===== config.mk =====
export PLATFORM = ihp-sg13g2
export DESIGN_NAME = control_sequencer_flat
export DESIGN_NICKNAME = d
export VERILOG_FILES = /design/src/rtl/control_sequencer_if.sv /design/src/rtl/control_sequencer.sv /design/src/flat_wrapper.sv
export SDC_FILE = /design/constraint.sdc
export NUM_CORES = 1
export LEC_CHECK = 0
export ABC_AREA = 0
export BUFFER_PORTS_ARGS = -buffer_cell sg13g2_buf_2
export CORE_ASPECT_RATIO = 1.75
export CORE_MARGIN = 17
export CORE_UTILIZATION = 55
export DETAILED_ROUTE_END_ITERATION = 8
export PLACE_DENSITY = 0.82
export SLEW_MARGIN = 20
export SYNTH_ARGS = -nofsm -noshare
export SYNTH_HDL_FRONTEND = slang
export SYNTH_SLANG_ARGS = --single-unit

===== constraint.sdc =====
create_clock -name clk -period 3.48 [get_ports clk]
set_clock_uncertainty 0.05 [all_clocks]
set_input_delay 0.348 -clock clk [delete_from_list [all_inputs] [get_ports clk]]
set_output_delay 0.348 -clock clk [all_outputs]
set_load 0.005 [all_outputs]

===== src/rtl/control_sequencer_if.sv =====
// Sequencer <-> instruction memory / ALU datapath bundle; master is the sequencer.
// Instruction fetch uses req/valid; datapath controls are single-cycle strobes.
interface control_sequencer_if #(
  parameter int DATA_WIDTH    = 32,
  parameter int ADDRESS_WIDTH = 5
);
  logic                     instr_req;
  logic [DATA_WIDTH-1:0]    instr_addr;
  logic                     instr_valid;
  logic [DATA_WIDTH-1:0]    instr_data;
  logic [2:0]               ALUctrl;
  logic                     ALUsrc;
  logic [ADDRESS_WIDTH-1:0] rs1;
  logic [ADDRESS_WIDTH-1:0] rs2;
  logic [ADDRESS_WIDTH-1:0] rd;
  logic                     RegWrite;
  logic [DATA_WIDTH-1:0]    ImmOp;
  logic                     EQ;

  modport master (
    output instr_req, instr_addr, ALUctrl, ALUsrc, rs1, rs2, rd, RegWrite, ImmOp,
    input  instr_valid, instr_data, EQ
  );

  modport slave (
    input  instr_req, instr_addr, ALUctrl, ALUsrc, rs1, rs2, rd, RegWrite, ImmOp,
    output instr_valid, instr_data, EQ
  );
endinterface


===== src/rtl/control_sequencer.sv =====
// Multi-cycle RV32I subset controller (ADDI/ADD/SUB/BEQ/BNE): FETCH->DECODE->EXECUTE,
// 3 cycles per instruction plus one per memory wait cycle; stalls in FETCH until instr_valid.
module control_sequencer #(
  parameter int                    DATA_WIDTH    = 32,
  parameter int                    ADDRESS_WIDTH = 5,
  parameter logic [DATA_WIDTH-1:0] RESET_PC      = 32'h0000_0000
) (
  input  logic                  clk,
  input  logic                  rst,
  control_sequencer_if.master   bus,
  output logic [DATA_WIDTH-1:0] pc,
  output logic [DATA_WIDTH-1:0] instret,
  output logic                  halted
);

  typedef enum logic [1:0] {FETCH, DECODE, EXECUTE, TRAP} state_t;

  localparam logic [2:0]            ALU_ADD = 3'b000;
  localparam logic [2:0]            ALU_SUB = 3'b001;
  localparam logic [DATA_WIDTH-1:0] PC_STEP = DATA_WIDTH'(4);
  localparam logic [DATA_WIDTH-1:0] ONE     = DATA_WIDTH'(1);

  state_t                   state;
  logic [DATA_WIDTH-1:0]    ir;
  logic [2:0]               alu_ctrl_q;
  logic                     alu_src_q;
  logic [DATA_WIDTH-1:0]    imm_q;
  logic                     reg_write_q;
  logic [ADDRESS_WIDTH-1:0] rs1_q, rs2_q, rd_q;
  logic [DATA_WIDTH-1:0]    br_off;
  logic                     br_eq, br_ne;

  logic [6:0]               opcode;
  logic [2:0]               funct3;
  logic [6:0]               funct7;
  logic                     dec_addi, dec_add, dec_sub, dec_beq, dec_bne, dec_legal;
  logic [DATA_WIDTH-1:0]    i_imm, b_imm;

  always_comb begin
    opcode    = ir[6:0];
    funct3    = ir[14:12];
    funct7    = ir[31:25];
    dec_addi  = (opcode == 7'b0010011) && (funct3 == 3'b000);
    dec_add   = (opcode == 7'b0110011) && (funct3 == 3'b000) && (funct7 == 7'b0000000);
    dec_sub   = (opcode == 7'b0110011) && (funct3 == 3'b000) && (funct7 == 7'b0100000);
    dec_beq   = (opcode == 7'b1100011) && (funct3 == 3'b000);
    dec_bne   = (opcode == 7'b1100011) && (funct3 == 3'b001);
    dec_legal = dec_addi | dec_add | dec_sub | dec_beq | dec_bne;
    i_imm     = {{(DATA_WIDTH-12){ir[31]}}, ir[31:20]};
    b_imm     = {{(DATA_WIDTH-13){ir[31]}}, ir[31], ir[7], ir[30:25], ir[11:8], 1'b0};
  end

  // Execute-stage controls are loaded on the DECODE->EXECUTE edge so they are
  // registered and valid for exactly the EXECUTE cycle.
  always_ff @(posedge clk or posedge rst) begin
    if (rst) begin
      state       <= FETCH;
      pc          <= RESET_PC;
      ir          <= '0;
      instret     <= '0;
      halted      <= 1'b0;
      alu_ctrl_q  <= ALU_ADD;
      alu_src_q   <= 1'b0;
      imm_q       <= '0;
      reg_write_q <= 1'b0;
      rs1_q       <= '0;
      rs2_q       <= '0;
      rd_q        <= '0;
      br_off      <= '0;
      br_eq       <= 1'b0;
      br_ne       <= 1'b0;
    end else begin
      case (state)
        FETCH: begin
          if (bus.instr_valid) begin
            ir    <= bus.instr_data;
            state <= DECODE;
          end
        end
        DECODE: begin
          rs1_q  <= ir[19:15];
          rs2_q  <= ir[24:20];
          rd_q   <= ir[11:7];
          br_off <= b_imm;
          br_eq  <= dec_beq;
          br_ne  <= dec_bne;
          if (dec_legal) begin
            state       <= EXECUTE;
            alu_ctrl_q  <= (dec_sub | dec_beq | dec_bne) ? ALU_SUB : ALU_ADD;
            alu_src_q   <= dec_addi;
            imm_q       <= dec_addi ? i_imm : '0;
            reg_write_q <= (dec_addi | dec_add | dec_sub) && (ir[11:7] != 5'd0);
          end else begin
            state  <= TRAP;
            halted <= 1'b1;
          end
        end
        EXECUTE: begin
          alu_ctrl_q  <= ALU_ADD;
          alu_src_q   <= 1'b0;
          imm_q       <= '0;
          reg_write_q <= 1'b0;
          instret     <= instret + ONE;
          if ((br_eq & bus.EQ) | (br_ne & ~bus.EQ))
            pc <= pc + br_off;
          else
            pc <= pc + PC_STEP;
          state <= FETCH;
        end
        TRAP: begin
          halted <= 1'b1;
        end
        default: begin
          state  <= TRAP;
          halted <= 1'b1;
        end
      endcase
    end
  end

  assign bus.instr_req  = (state == FETCH);
  assign bus.instr_addr = pc;
  assign bus.ALUctrl    = alu_ctrl_q;
  assign bus.ALUsrc     = alu_src_q;
  assign bus.ImmOp      = imm_q;
  assign bus.RegWrite   = reg_write_q;
  assign bus.rs1        = rs1_q;
  assign bus.rs2        = rs2_q;
  assign bus.rd         = rd_q;

endmodule


===== src/flat_wrapper.sv =====
// flat-port wrapper written by rule: the top's interface ports become plain ports
module control_sequencer_flat 
#(
  parameter int                    DATA_WIDTH    = 32,
  parameter int                    ADDRESS_WIDTH = 5,
  parameter logic [DATA_WIDTH-1:0] RESET_PC      = 32'h0000_0000
)
  (clk, rst, pc, instret, halted, bus_instr_req, bus_instr_addr, bus_ALUctrl, bus_ALUsrc, bus_rs1, bus_rs2, bus_rd, bus_RegWrite, bus_ImmOp, bus_instr_valid, bus_instr_data, bus_EQ);
  control_sequencer_if #(.DATA_WIDTH(DATA_WIDTH), .ADDRESS_WIDTH(ADDRESS_WIDTH)) bus_i ();
  input  logic clk;
  input  logic rst;
  output logic [DATA_WIDTH-1:0] pc;
  output logic [DATA_WIDTH-1:0] instret;
  output logic halted;
  output wire logic [$bits(bus_i.instr_req)-1:0] bus_instr_req;
  output wire logic [$bits(bus_i.instr_addr)-1:0] bus_instr_addr;
  output wire logic [$bits(bus_i.ALUctrl)-1:0] bus_ALUctrl;
  output wire logic [$bits(bus_i.ALUsrc)-1:0] bus_ALUsrc;
  output wire logic [$bits(bus_i.rs1)-1:0] bus_rs1;
  output wire logic [$bits(bus_i.rs2)-1:0] bus_rs2;
  output wire logic [$bits(bus_i.rd)-1:0] bus_rd;
  output wire logic [$bits(bus_i.RegWrite)-1:0] bus_RegWrite;
  output wire logic [$bits(bus_i.ImmOp)-1:0] bus_ImmOp;
  input wire logic [$bits(bus_i.instr_valid)-1:0] bus_instr_valid;
  input wire logic [$bits(bus_i.instr_data)-1:0] bus_instr_data;
  input wire logic [$bits(bus_i.EQ)-1:0] bus_EQ;
  assign bus_instr_req = bus_i.instr_req;
  assign bus_instr_addr = bus_i.instr_addr;
  assign bus_ALUctrl = bus_i.ALUctrl;
  assign bus_ALUsrc = bus_i.ALUsrc;
  assign bus_rs1 = bus_i.rs1;
  assign bus_rs2 = bus_i.rs2;
  assign bus_rd = bus_i.rd;
  assign bus_RegWrite = bus_i.RegWrite;
  assign bus_ImmOp = bus_i.ImmOp;
  assign bus_i.instr_valid = bus_instr_valid;
  assign bus_i.instr_data = bus_instr_data;
  assign bus_i.EQ = bus_EQ;
  control_sequencer #(.DATA_WIDTH(DATA_WIDTH), .ADDRESS_WIDTH(ADDRESS_WIDTH), .RESET_PC(RESET_PC)) u_core (.clk(clk), .rst(rst), .bus(bus_i), .pc(pc), .instret(instret), .halted(halted));
endmodule

* Yosys cells after proc, flatten, opt, wreduce, memory -nomap -nowiden
Cells that the tools add are included.
W data, S select, Z words.
** Storage, ports and cells
- Register bits after elaboration :: 165
- Input port bits :: 36
- Output and inout bits :: 150
- Logic and storage cells :: 73
** Cells by class
- Add/subtract/negate cells :: 3
- Equality and inequality tests :: 11
- Multiplexer cells :: 16
- Bitwise logic cells :: 10
- Reductions and logical operators :: 18
** Operator list (count)
- $mux W32 :: 3
- $pmux W32 S2 :: 1
- $add A32 B1 Y32 const B :: 1
- $add A32 B3 Y32 const B :: 1
- $add A32 B32 Y32 :: 1
- $eq A7 B6 Y1 const B :: 2
- $reduce_and A2 Y1 :: 4
- $eq A7 B5 Y1 const B :: 1
- $eq A7 B7 Y1 const B :: 1
- $logic_and A1 B1 Y1 :: 7
- $logic_not A7 Y1 :: 1
- $or A1 B1 Y1 :: 7
- $pmux W1 S2 :: 3
- $pmux W2 S3 :: 1
- $pmux W3 S2 :: 1
- $mux W1 :: 5
- $reduce_bool A5 Y1 :: 1
- $eq A2 B2 Y1 const B :: 2
- $ne A2 B1 Y1 const B :: 2
- $reduce_bool A2 Y1 :: 2
- $eq A3 B1 Y1 const B :: 1
- $logic_not A3 Y1 :: 1
- $mux W3 :: 1
- $reduce_bool A3 Y1 :: 1
- other kinds (6) :: 7

* Logic depth before layout (Yosys ltp)
Gate-level depths: netlist (run 1).
- Depth after elaboration :: 9
- Gate-level depth with buffers :: 12
- Depth with buffers taken out :: 8

* Worst setup path after synthesis (run 1)
OpenSTA, ideal clock, no wires.
- Path type :: reg-to-reg
- From :: register u_core.state[0]
- To :: register u_core.instret[31]
- Library setup time :: 0.122 ns
- Arrival time :: 1.600 ns
- Data required time :: 3.308 ns
- Setup slack :: 1.708 ns
- Stages on the path, launching flop included :: 13
- Path buffers :: 4
- Clock period less this slack :: 1.772 ns
- Path through :: dfrbpq_1 -> buf_8 -> nand2b_1 -> buf_4 -> nor4_2 -> and4_1 -> nand3_1 -> buf_4 -> nor3_2 -> and4_1 -> buf_8 -> nand4_1 -> xnor2_1
** On the way
- Word-level cells in the longest chain between the ends :: 1
** Ends and longest elaborated chain
- start: declaration :: line control_sequencer.sv:23 : state_t state;
- start signal: assignment :: line control_sequencer.sv:57 : state <= FETCH;
- start signal: assignment :: line control_sequencer.sv:77 : state <= DECODE;
- start signal: assignment :: line control_sequencer.sv:88 : state <= EXECUTE;
- $eq A2 B2 Y1 :: line control_sequencer.sv:73 : case (state)
- end signal: assignment :: line control_sequencer.sv:103 : instret <= instret + ONE;
- end: declaration :: line control_sequencer.sv:12 : output logic [DATA_WIDTH-1:0] instret,
No other way between the ends.
A chain may end at the register's enable or synchronous reset.

* Worst setup path after layout (run 1)
Same ends and word-level chain as after synthesis.

==> reports/summary.log, run 1 <==
[run_status] status complete, but fails checks
[run_status] violations in the final reports fanout limit
[detailed_routing] Initial DRC Count 580
[job] # Max-Cap Violations 0
[final_layout] count of non-filler cells in the finished layout 1059
[worst_hold_path] HP Class input pin to flip-flop
[detailed_routing] Pre-Repair DR Iteration Count 5
[worst_setup_path] setup slack of the most critical reg-to-reg path 1310 ps
[final_layout] final layout net count 1088
[global_routing] pin count of the biggest net entering global routing 17
[timing] worst max-slew margin expressed relative to the limit 0.807
[final_layout] fraction of layout instances using a drive strength above 1 0.227
[worst_hold_path] Endpoint, Worst Hold u_core.ir[4]
[detailed_routing] Metal3 Routed Length 12500 um
[timing] transition time of the tightest slew-check pin 484 ps
[detailed_routing] via-per-instance ratio 6.60
[yosys] mean instance size in the synthesized netlist 16.2 sq um
[floorplan] # Taps 0
[placement] total of buffers placed on input and output ports 181
[global_routing] global-route wire length before repair 48800 um
[detailed_routing] DRT antenna net count 0
[final_layout] most common cell after layout, fill and taps aside sg13g2_buf_2
[yosys] number of different library cells in the post-synthesis netlist 35
[timing] fin crit period 2170 ps
[clock_network] quantity of hold-fixing buffers added after cts 0
[worst_setup_path] top fanout value on the critical path 7
[worst_setup_path] Cell Chain, Critical Path nand2b_1, nor4_2, and4_1, nand3_1, nor3_2, and4_1, nand4_1, xnor2_1
[clock_network] Clk Tree Root Cell sg13g2_buf_8
[clock_network] clock net sink count 137
[worst_setup_path] cell seen most often among critical-path stages sg13g2_and4_1
[worst_setup_path] delay of the slowest cell on the worst path 260 ps
[timing] Final setup viols 0
[clock_network] clk buf depth 3
[floorplan] Core ar. 25100 sq um
[worst_setup_path] required time of the worst setup path 3660 ps
[yosys] Yosys Warn Count 1
[timing] number of hold-slack violations in the final timing report 0
[floorplan] Die Outline Area 38300 sq um
[worst_setup_path] beginning of the worst register-to-register path u_core.state[0]
[timing] crit share post-route 0.622
[timing] fin. max-slew vios 0
[detailed_routing] total number of vias 6992
[worst_hold_path] count of cells along the worst hold path 3
[yosys] Post-Synthesis Cell Area 14200 sq um
[detailed_routing] DRC errors left 0
[worst_hold_path] hold path startpoint bus_instr_data[4]
[worst_setup_path] CP Class flip-flop to flip-flop
[worst_setup_path] kind of launch point of the worst setup path flip-flop
[yosys] area fraction of the dominant cell type after synthesis 0.472
[yosys] sequential fraction of the synthesis area 0.472
[yosys] number of standard cells after synthesis 875
[final_layout] Area Overhead vs Synth 19.0%
[detailed_routing] Metal4 Routed Length 2610 um
[clock_network] # H-tree levels 5
[timing] Achievable Freq 462 MHz
[final_layout] Antenna diodes 0
[global_routing] vias in the first global route 6759
[clock_network] CTS clock-pin slew for the worst setup and hold paths 20 ps
[timing] RSZ-0062 raised after global routing false
[placement] placer's final routability congestion estimate 0.572
[timing] Setup Total Neg Slack 0 ps
[yosys] largest area contributor in the netlist sg13g2_dfrbpq_1
[worst_setup_path] depth of the worst register-to-register path 8
[floorplan] die outline width 155 um
[yosys] top post-synthesis cells by area sg13g2_dfrbpq_1, sg13g2_mux2_1, sg13g2_buf_1, sg13g2_xnor2_1, sg13g2_nand2_1
[detailed_routing] final wirelength 31800 um
[floorplan] row count 55
[clock_network] number of buffers added for setup after CTS 0
[timing] number of max-fanout violations in the final report 1
[global_routing] antenna violations before repair 0
[worst_setup_path] crit path max-delay cell type sg13g2_nand2b_1
[worst_setup_path] arrival time of data at the critical path endpoint 2350 ps
[global_routing] aggregate global routing overflow 0
[clock_network] CTS tree built
[global_routing] GR Util All Layers 0.112
[final_layout] total of fill cells in the finished design 1201
[floorplan] Boundary Pins 186
[floorplan] starting utilization of the core area 0.565
[power] IR Drop Worst-Case VDD 0.00413 V
[clock_network] clock latency at the later pin of the worst-skew pair 360 ps
[worst_setup_path] worst flop-to-flop path endpoint u_core.instret[31]
[clock_network] Resize count post-CTS 0
[floorplan] vertical die dimension 247 um
[worst_setup_path] Buf/Inv on CP 0
[placement] post-DP HPWL 24800 um
[worst_setup_path] CP delay by family, top simple AND/OR/NAND/NOR gates
[yosys] FF+latch count, synth 137
[detailed_routing] post-detailed-route wirelength per cell 30.1 um
[final_layout] leading cell types in the layout, fill and taps excluded sg13g2_buf_2, sg13g2_dfrbpq_1, sg13g2_buf_1
[detailed_routing] wl on Metal2 16600 um
[clock_network] number of clock buffers inserted by TritonCTS 49
[worst_setup_path] Worst Setup End Kind flip-flop
[power] leak pwr 636 nW
[placement] number of placed cells counting well taps 1001
[power] power per standard cell area 256 nW/um^2
## worst min-delay path, delay by kind of cell
family          cells  cell delay (ps)
compound gates      1               40
buf+inv             1               60
simple gates        1               30
## state kept, by name (all words and copies together), names as in the netlist, 2 cells and up
signal and cells:
u_core.instret 32, u_core.ir 32, u_core.bus.instr_addr 31, u_core.bus.ImmOp 12
u_core.br_off 8, u_core.bus.rs1 5, u_core.bus.rs2 5, u_core.bus.rd 4
u_core.state 2
## power by group
part / internal [W] / switching (W)
combinational: 0.0000722 / 0.000102
clock: 0.00137 / 0.000583
sequential: 0.00217 / 0.0000350
## area by class of cell
| class | instances | area [sq um] | share of cell area |
|---|---|---|---|
| Clock buffer | 49 | 1500 | 0.0889 |
| Clock inverter | 9 | 49.0 | 0.00290 |
| Inverter | 37 | 201 | 0.0119 |
| Multi-Input combinational cell | 565 | 6210 | 0.367 |
| Sequential cell | 137 | 6710 | 0.397 |
| Tie cell | 4 | 29.0 | 0.00172 |
| Timing Repair Buffer | 258 | 2200 | 0.130 |
## worst max-delay path by stage
stage,end,start,depth (start not counted),slack (ps)
final,u_core.instret[31],u_core.state[0],8,1310
after global routing,u_core.instret[31],u_core.state[0],8,1130
after CTS,u_core.instret[31],u_core.state[0],8,1330
after detailed placement,u_core.instret[31],u_core.state[0],8,1320
after global placement,u_core.bus.instr_addr[28],u_core.bus.instr_addr[2],9,1450
after floorplan,u_core.br_eq,rst,1,530
## per-layer routing
metal   track usage  share of wire
Metal3        0.152           0.39
Metal4       0.0122          0.082
Metal5            0         0.0032
Metal2        0.298           0.52
## stage by stage
step,instance area (sq um),hold WS (ps),util,power (W),worst slack [ps]
final,16900,105,0.672,0.00433,1310
after global routing,16900,72.1,0.672,0.00444,1130
after CTS,16900,82.1,0.672,0.00434,1330
after detailed placement,15400,224,0.611,0.00239,1320
after global placement,15400,203,0.611,0.00238,1450
after floorplan,14200,217,-,0.00233,535
## cells in the mapped netlist
cell             count
sg13g2_nor3_2        3
sg13g2_nor2b_1       9
sg13g2_or4_1         4
sg13g2_or2_1        12
sg13g2_nand2b_1     13
sg13g2_a21oi_2       2
sg13g2_and2_1       21
sg13g2_or3_1         8
sg13g2_and4_1        6
sg13g2_nor3_1       24
sg13g2_nor4_2        2
sg13g2_tielo         1
sg13g2_a221oi_1     16
sg13g2_nand2_1      67
sg13g2_and3_1        8
sg13g2_nor2_1       47
sg13g2_a22oi_1      23
sg13g2_xor2_1       22
sg13g2_nand3_1      45
sg13g2_buf_4         4
sg13g2_dfrbpq_1    137
sg13g2_mux2_1       56
sg13g2_a21oi_1      31
sg13g2_nor4_1       28
sg13g2_nand2_2       1
sg13g2_nand4_1      22
sg13g2_buf_2        18
sg13g2_nor2_2        1
sg13g2_nand3b_1      4
sg13g2_o21ai_1      37
sg13g2_a21o_1       17
sg13g2_buf_8         2
sg13g2_buf_1       111
sg13g2_inv_1        37
sg13g2_xnor2_1      36
## cell families (layout without fill, tap and decap cells)
family / Yosys count / in the layout / share of synthesized area
AND/OR/NAND/NOR: 325 / 325 / 0.212
other: 1 / 4 / 0.000511
XOR/XNOR: 58 / 58 / 0.0593
multiplexers: 56 / 56 / 0.0715
flip-flops: 137 / 137 / 0.472
AO/OA/AOI/OAI: 126 / 126 / 0.0946
buffers and inverters: 172 / 353 / 0.0898
No activity file was read; power rests on OpenSTA's default activity.
==> run 2: changes to the inputs <==
--- a/config.mk
+++ b/config.mk
@@ -9,9 +9,9 @@
 export BUFFER_PORTS_ARGS = -buffer_cell sg13g2_buf_2
 export CORE_ASPECT_RATIO = 1.75
 export CORE_MARGIN = 17
-export CORE_UTILIZATION = 55
+export CORE_UTILIZATION = 50
 export DETAILED_ROUTE_END_ITERATION = 8
-export PLACE_DENSITY = 0.82
+export PLACE_DENSITY = 0.79
 export SLEW_MARGIN = 20
 export SYNTH_ARGS = -nofsm -noshare
 export SYNTH_HDL_FRONTEND = slang
==> constraint.sdc (replaced) <==
create_clock -name clk -period 1.8 [get_ports clk]
set_clock_uncertainty 0.05 [all_clocks]
set_input_delay 0.18 -clock clk [delete_from_list [all_inputs] [get_ports clk]]
set_output_delay 0.18 -clock clk [all_outputs]
set_load 0.005 [all_outputs]
==> run 2 against run 1 <==
  * The run still ends with fanout limit unresolved
  * Power is 96% higher
  * Sequential power is 93% higher
  * Final cell count is 10% higher
  * Utilization is 2.2 points lower
  * Non-clock buffer count is 107 higher
  * Combinational power grew to 2.5 times the previous value
  * Fmax is 25% higher
  * Flip-flop and latch count stayed put
  * Sequential share of layout area is 2.5 points lower
  * Global-route usage is 0.22 points higher
  * Via count is 8.5% higher
  * Design area is 6.9% higher
==> reports/summary.log, run 2 (synthesis gave the netlist of run 1 again) <==
[run_status] status complete, but fails checks
[run_status] violations in the final reports fanout limit
[worst_setup_path] Buf/Inv on CP 2 [+2]
[power] leak pwr 747 nW [+17%]
[final_layout] most common cell after layout, fill and taps aside sg13g2_buf_2
[floorplan] Die Outline Area 41500 sq um [+8.2%]
[floorplan] starting utilization of the core area 0.511 [-0.0536]
[worst_setup_path] kind of launch point of the worst setup path flip-flop
[global_routing] global-route wire length before repair 53500 um [+9.6%]
[detailed_routing] final wirelength 35900 um [+13%]
[worst_setup_path] CP Class flip-flop to flip-flop
[global_routing] Metal4 capacity usage during global routing 0.0131 [+0.000896]
[final_layout] Final Instance Area 18100 sq um [+6.9%]
[final_layout] Antenna diodes 0 [unchanged]
[detailed_routing] total number of vias 7585 [+8.5%]
[detailed_routing] Initial DRC Count 640 [+10%]
[global_routing] aggregate global routing overflow 0 [unchanged]
[placement] post-DP HPWL 25800 um [+4.0%]
[floorplan] row count 58 [+5.5%]
[detailed_routing] DRT antenna net count 0 [unchanged]
[global_routing] pin count of the biggest net entering global routing 17 [unchanged]
[final_layout] fraction of layout instances using a drive strength above 1 0.225 [-0.00193]
[placement] total of buffers placed on input and output ports 181 [unchanged]
[placement] number of placed cells counting well taps 1063 [+6.2%]
[timing] fin. max-slew vios 0 [unchanged]
[detailed_routing] post-detailed-route wirelength per cell 30.8 um [+2.3%]
[worst_hold_path] HP Class input pin to async pin
[worst_setup_path] Cell Chain, Critical Path buf_1, or2_1, o21ai_1, nor4_2, a221oi_1, buf_1, nor4_1, nand3b_1, mux2_1, nand4_1
[power] power per standard cell area 470 nW/um^2 [+84%]
[placement] placer's final routability congestion estimate 0.554 [-3.2%]
[placement] Post-DP Area 15800 sq um [+3.1%]
[worst_setup_path] arrival time of data at the critical path endpoint 1930 ps [-420 ps]
[final_layout] total of fill cells in the finished design 1324 [+10%]
[clock_network] Clk Tree Root Cell sg13g2_buf_8
[detailed_routing] Pre-Repair DR Iteration Count 5 [unchanged]
[final_layout] area taken by multi-input logic gates 6270 sq um [+0.85%]
[clock_network] clock net sink count 137 [unchanged]
[clock_network] clock latency at the later pin of the worst-skew pair 370 ps [about the same]
[floorplan] # Taps 0 [unchanged]
[global_routing] GR Util All Layers 0.114 [+0.00215]
[final_layout] leading cell types in the layout, fill and taps excluded sg13g2_buf_2, sg13g2_buf_1, sg13g2_dfrbpq_1
[timing] Final setup viols 0 [unchanged]
[clock_network] CTS tree built
[global_routing] Metal2 global-route usage 0.313 [+0.0154]
[power] overall power 0.00849 W [+96%]
[worst_setup_path] cell seen most often among critical-path stages sg13g2_buf_1
[floorplan] Boundary Pins 186 [unchanged]
[worst_setup_path] required time of the worst setup path 1990 ps [-1670 ps]
[final_layout] Area Overhead vs Synth 27.2%
[floorplan] vertical die dimension 257 um [+4.2%]
[timing] worst max-slew margin expressed relative to the limit 0.872 [+0.0653]
[timing] transition time of the tightest slew-check pin 320 ps [-164 ps]
[clock_network] clk buf depth 3 [unchanged]
[floorplan] die outline width 161 um [+3.8%]
[floorplan] Core ar. 27800 sq um [+10%]
[global_routing] vias in the first global route 7245 [+7.2%]
[job] # Max-Cap Violations 0 [unchanged]
[final_layout] final layout net count 1195 [+9.8%]
[global_routing] antenna violations before repair 0 [unchanged]
[worst_setup_path] Worst Setup End Kind flip-flop
[worst_setup_path] CP delay by family, top simple AND/OR/NAND/NOR gates
[detailed_routing] via-per-instance ratio 6.51 [-1.5%]
[worst_setup_path] setup slack of the most critical reg-to-reg path 70 ps [-1250 ps]
[clock_network] CTS clock-pin slew for the worst setup and hold paths 30 ps [about the same]
[detailed_routing] DRC errors left 0 [unchanged]
[clock_network] # H-tree levels 5 [unchanged]
[timing] crit share post-route 0.963 [+0.341]
[global_routing] fraction of Metal3 tracks used by global routing 0.149 [-0.00286]
[clock_network] number of clock buffers inserted by TritonCTS 49 [unchanged]
[worst_setup_path] crit path max-delay cell type sg13g2_nor4_2
[worst_setup_path] top fanout value on the critical path 5 [-2]
[timing] number of hold-slack violations in the final timing report 0 [unchanged]
[global_routing] most used routing layer in global routing Metal2
[timing] fin crit period 1730 ps [-433 ps]
[worst_setup_path] delay of the slowest cell on the worst path 210 ps [-50 ps]
[power] IR Drop Worst-Case VDD 0.00959 V [+130%]
[timing] number of max-fanout violations in the final report 1 [unchanged]
[timing] Achievable Freq 577 MHz [+25%]
[final_layout] FF/Latch Area 6720 sq um [about the same]
[final_layout] count of non-filler cells in the finished layout 1166 [+10%]
==> run 2: where the power goes <==
group	internal, W	switching [W]
sequential	0.00419	0.0000625
clock	0.00265	0.00116
combinational	0.000203	0.000235
==> run 2: worst paths after layout <==
kind	startpoint	to	cells past startpoint
worst min-delay path	rst	u_core.bus.rs1[2]	2
min in group clk	u_core.instret[31]	u_core.instret[31]	1
max in group asynchronous	rst	u_core.instret[15]	5
worst min register to register	u_core.instret[31]	u_core.instret[31]	1
worst max register to register	u_core.br_off[6]	u_core.bus.instr_addr[21]	10
worst max-delay path	u_core.br_off[6]	u_core.bus.instr_addr[21]	10
==> run 2: through the flow <==
stage	utilization	worst slack, ps	hold slack [ps]	setup TNS [ps]
CTS	0.646	18.2	19.3	0
floorplan	-	27.6	217	0
finish	0.651	66.7	43.4	0
global route	0.651	-18.7	31.2	-55.5
global placement	0.570	69.4	220	0
detailed placement	0.570	-16.8	223	-16.8
==> run 2: layout make-up <==
| cell class | instances | area share |
|---|---|---|
| clock buffer | 49 | 0.0832 |
| clock inverter | 9 | 0.00271 |
| tie | 4 | 0.00161 |
| sequential | 137 | 0.372 |
| inverter | 37 | 0.0112 |
| multi-input combinational | 565 | 0.347 |
| timing repair buffer | 365 | 0.183 |
==> run 2: per-layer routing <==
layer	share of wire	routed length [um]	vias to the layer above
Metal3	0.38	13600	402
Metal1	-	-	3672
Metal2	0.54	19200	3506
Metal5	0.0018	66	-
Metal4	0.083	2970	5
==> run 2: repair_timing <==
action                                  4_1_cts  5_1_grt
endpoints found under the setup margin        1       31
gates resized for setup                       1       11
pin swaps                                     0       16
cloned                                        0        0
hold endpoints to repair                     33        0
setup buffers                                 0       12
hold buffers                                 33        0
==> run 3: changes to the inputs <==
--- a/config.mk
+++ b/config.mk
@@ -6,7 +6,7 @@
 export NUM_CORES = 1
 export LEC_CHECK = 0
 export ABC_AREA = 0
-export BUFFER_PORTS_ARGS = -buffer_cell sg13g2_buf_2
+export BUFFER_PORTS_ARGS = -buffer_cell sg13g2_buf_1
 export CORE_ASPECT_RATIO = 1.75
 export CORE_MARGIN = 17
 export CORE_UTILIZATION = 50
==> run 3 against run 2 <==
  * The run still ends with fanout limit unresolved
  * Worst hold slack worse by 18 ps
  * Flip-flop and latch count unchanged
  * Utilization shrank 1.1 points
  * Worst setup slack better by 11 ps
  * Highest routed layer unchanged
==> reports/summary.log, run 3 (synthesis gave the netlist of run 1 again) <==
[timing] number of max-fanout violations in the final report 1 [unchanged]
[floorplan] Core ar. 27800 sq um [unchanged]
[detailed_routing] via-per-instance ratio 6.46 [-0.67%]
[final_layout] fraction of layout instances using a drive strength above 1 0.0728 [-0.152]
[global_routing] global-route wire length before repair 53700 um [+0.35%]
[global_routing] aggregate global routing overflow 0 [unchanged]
[final_layout] total of fill cells in the finished design 1302 [-1.7%]
[final_layout] area taken by multi-input logic gates 6280 sq um [+0.23%]
[global_routing] pin count of the biggest net entering global routing 17 [unchanged]
[floorplan] starting utilization of the core area 0.511 [unchanged]
[clock_network] CTS tree built
[run_status] status complete, but fails checks
[global_routing] antenna violations before repair 0 [unchanged]
[final_layout] Area Overhead vs Synth 25.1%
[floorplan] die outline width 161 um [unchanged]
[clock_network] # H-tree levels 5 [unchanged]
[detailed_routing] post-detailed-route wirelength per cell 30.2 um [-1.9%]
[final_layout] final layout net count 1196 [+0.084%]
[timing] transition time of the tightest slew-check pin 429 ps [+108 ps]
[timing] Achievable Freq 581 MHz [+0.64%]
[timing] Final setup viols 0 [unchanged]
[power] power per standard cell area 476 nW/um^2 [+1.3%]
[final_layout] count of non-filler cells in the finished layout 1167 [+0.086%]
[placement] number of placed cells counting well taps 1070 [+0.66%]
[detailed_routing] total number of vias 7541 [-0.58%]
[global_routing] vias in the first global route 7380 [+1.9%]
[clock_network] clock latency at the later pin of the worst-skew pair 370 ps [about the same]
[detailed_routing] DRT antenna net count 0 [unchanged]
[clock_network] number of clock buffers inserted by TritonCTS 49 [unchanged]
[placement] total of buffers placed on input and output ports 181 [unchanged]
[clock_network] clk buf depth 3 [unchanged]
[power] IR Drop Worst-Case VDD 0.0122 V [+27%]
[power] overall power 0.00846 W [-0.39%]
[timing] fin worst setup slack 77.7 ps [+11.0 ps]
[detailed_routing] Metal3 Routed Length 13600 um [-0.12%]
[placement] placer's final routability congestion estimate 0.576 [+4.0%]
[run_status] violations in the final reports fanout limit
[worst_setup_path] kind of launch point of the worst setup path flip-flop
[worst_setup_path] required time of the worst setup path 1990 ps [about the same]
[timing] fin crit period 1720 ps [-11.0 ps]
[global_routing] GR Util All Layers 0.114 [unchanged]
[floorplan] Die Outline Area 41500 sq um [unchanged]
[job] # Max-Cap Violations 0 [unchanged]
[placement] post-DP HPWL 26100 um [+0.99%]
[timing] RSZ-0062 raised after global routing true
[timing] worst max-slew margin expressed relative to the limit 0.829 [-0.0433]
[clock_network] clock net sink count 137 [unchanged]
[final_layout] most common cell after layout, fill and taps aside sg13g2_buf_1
[detailed_routing] DRC errors left 0 [unchanged]
[floorplan] row count 58 [unchanged]
[final_layout] leading cell types in the layout, fill and taps excluded sg13g2_buf_1, sg13g2_dfrbpq_1, sg13g2_nand2_1
[worst_setup_path] Worst Setup End Kind flip-flop
[timing] fin. max-slew vios 0 [unchanged]
[floorplan] # Taps 0 [unchanged]
[worst_hold_path] HP Class input pin to flip-flop
[detailed_routing] Pre-Repair DR Iteration Count 5 [unchanged]
[clock_network] Clk Tree Root Cell sg13g2_buf_8
[worst_setup_path] arrival time of data at the critical path endpoint 1910 ps [-20 ps]
[final_layout] FF/Latch Area 6710 sq um [about the same]
[power] leak pwr 764 nW [+2.3%]
[timing] Setup Total Neg Slack 0 ps [unchanged]
[final_layout] Final Util 0.640 [-0.0110]
[timing] number of hold-slack violations in the final timing report 0 [unchanged]
[detailed_routing] wl on Metal2 18500 um [-3.9%]
[worst_setup_path] top fanout value on the critical path 4 [-1]
[final_layout] Antenna diodes 0 [unchanged]
[worst_setup_path] CP Class flip-flop to flip-flop
[detailed_routing] Metal4 Routed Length 3150 um [+6.0%]
[placement] worst setup timing slack at the placement stage -23.6 ps [-6.75 ps]
[timing] crit share post-route 0.957 [-0.00611]
[detailed_routing] final wirelength 35200 um [-1.8%]
[detailed_routing] Initial DRC Count 597 [-6.7%]
[floorplan] Boundary Pins 186 [unchanged]
[floorplan] vertical die dimension 257 um [unchanged]
[clock_network] CTS clock-pin slew for the worst setup and hold paths 30 ps [about the same]
## run 3: changes by cell type in the layout (fill, tap and decap cells not counted), sizes merged
| cell | delta |
|---|---|
| buf | +3 |
| dlygate4sd3 | -2 |
## run 3: area by class of cell
| type | instances | share of cell area |
|---|---|---|
| timing repair buffer | 366 | 0.168 |
| clock buffer | 49 | 0.0846 |
| tie | 4 | 0.00163 |
| clock inverter | 9 | 0.00276 |
| multi-input combinational | 565 | 0.353 |
| inverter | 37 | 0.0114 |
| sequential | 137 | 0.378 |
## run 3: worst paths after layout
kind,end,slack (ps),depth (start not counted),start
worst max-delay path,u_core.bus.instr_addr[22],80,11,u_core.br_off[8]
worst min-delay path,u_core.ir[11],30,2,bus_instr_data[11]
worst max register to register,u_core.bus.instr_addr[22],80,11,u_core.br_off[8]
worst min register to register,u_core.instret[10],240,1,u_core.instret[10]
max in group asynchronous,u_core.br_off[10],1040,5,rst
min in group asynchronous,u_core.ir[15],230,3,rst
## run 3: metrics by stage
step	area, sq um	hold slack, ps
floorplan	14200	217
global placement	15600	223
detailed placement	15600	234
CTS	17600	10.6
global route	17800	21.8
finish	17800	25.4
## run 3: worst max-delay path, stage by stage, from the launching register on
cell,delay (ps)
sg13g2_dfrbpq_1,210
sg13g2_xor2_1,140
sg13g2_nand2b_1,140
sg13g2_nor4_1,130
sg13g2_buf_2,120
sg13g2_a21oi_2,80
sg13g2_nor2_1,200
sg13g2_buf_1,130
sg13g2_a221oi_1,80
sg13g2_buf_2,110
sg13g2_o21ai_1,90
sg13g2_nor2b_1,100
## run 3: layer usage
layer | part of all wire | up-vias | global-route usage
Metal4 | 0.089 | 7 | 0.0139
Metal5 | 0.00062 | - | 0
Metal2 | 0.52 | 3496 | 0.308
Metal1 | - | 3659 | -
Metal3 | 0.39 | 379 | 0.153
## run 3: power breakdown
| part | switching, W | internal (W) |
|---|---|---|
| sequential | 0.0000614 | 0.00419 |
| clock | 0.00114 | 0.00265 |
| combinational | 0.000236 | 0.000183 |
## run 3: what timing repair did
item | 4_1_cts | 5_1_grt
setup endpoints to repair | 1 | 23
resized for setup | 1 | 11
hold buffers | 31 | 0
endpoints found under the hold margin | 31 | 0
setup buffers | 0 | 8
pin swaps | 0 | 10
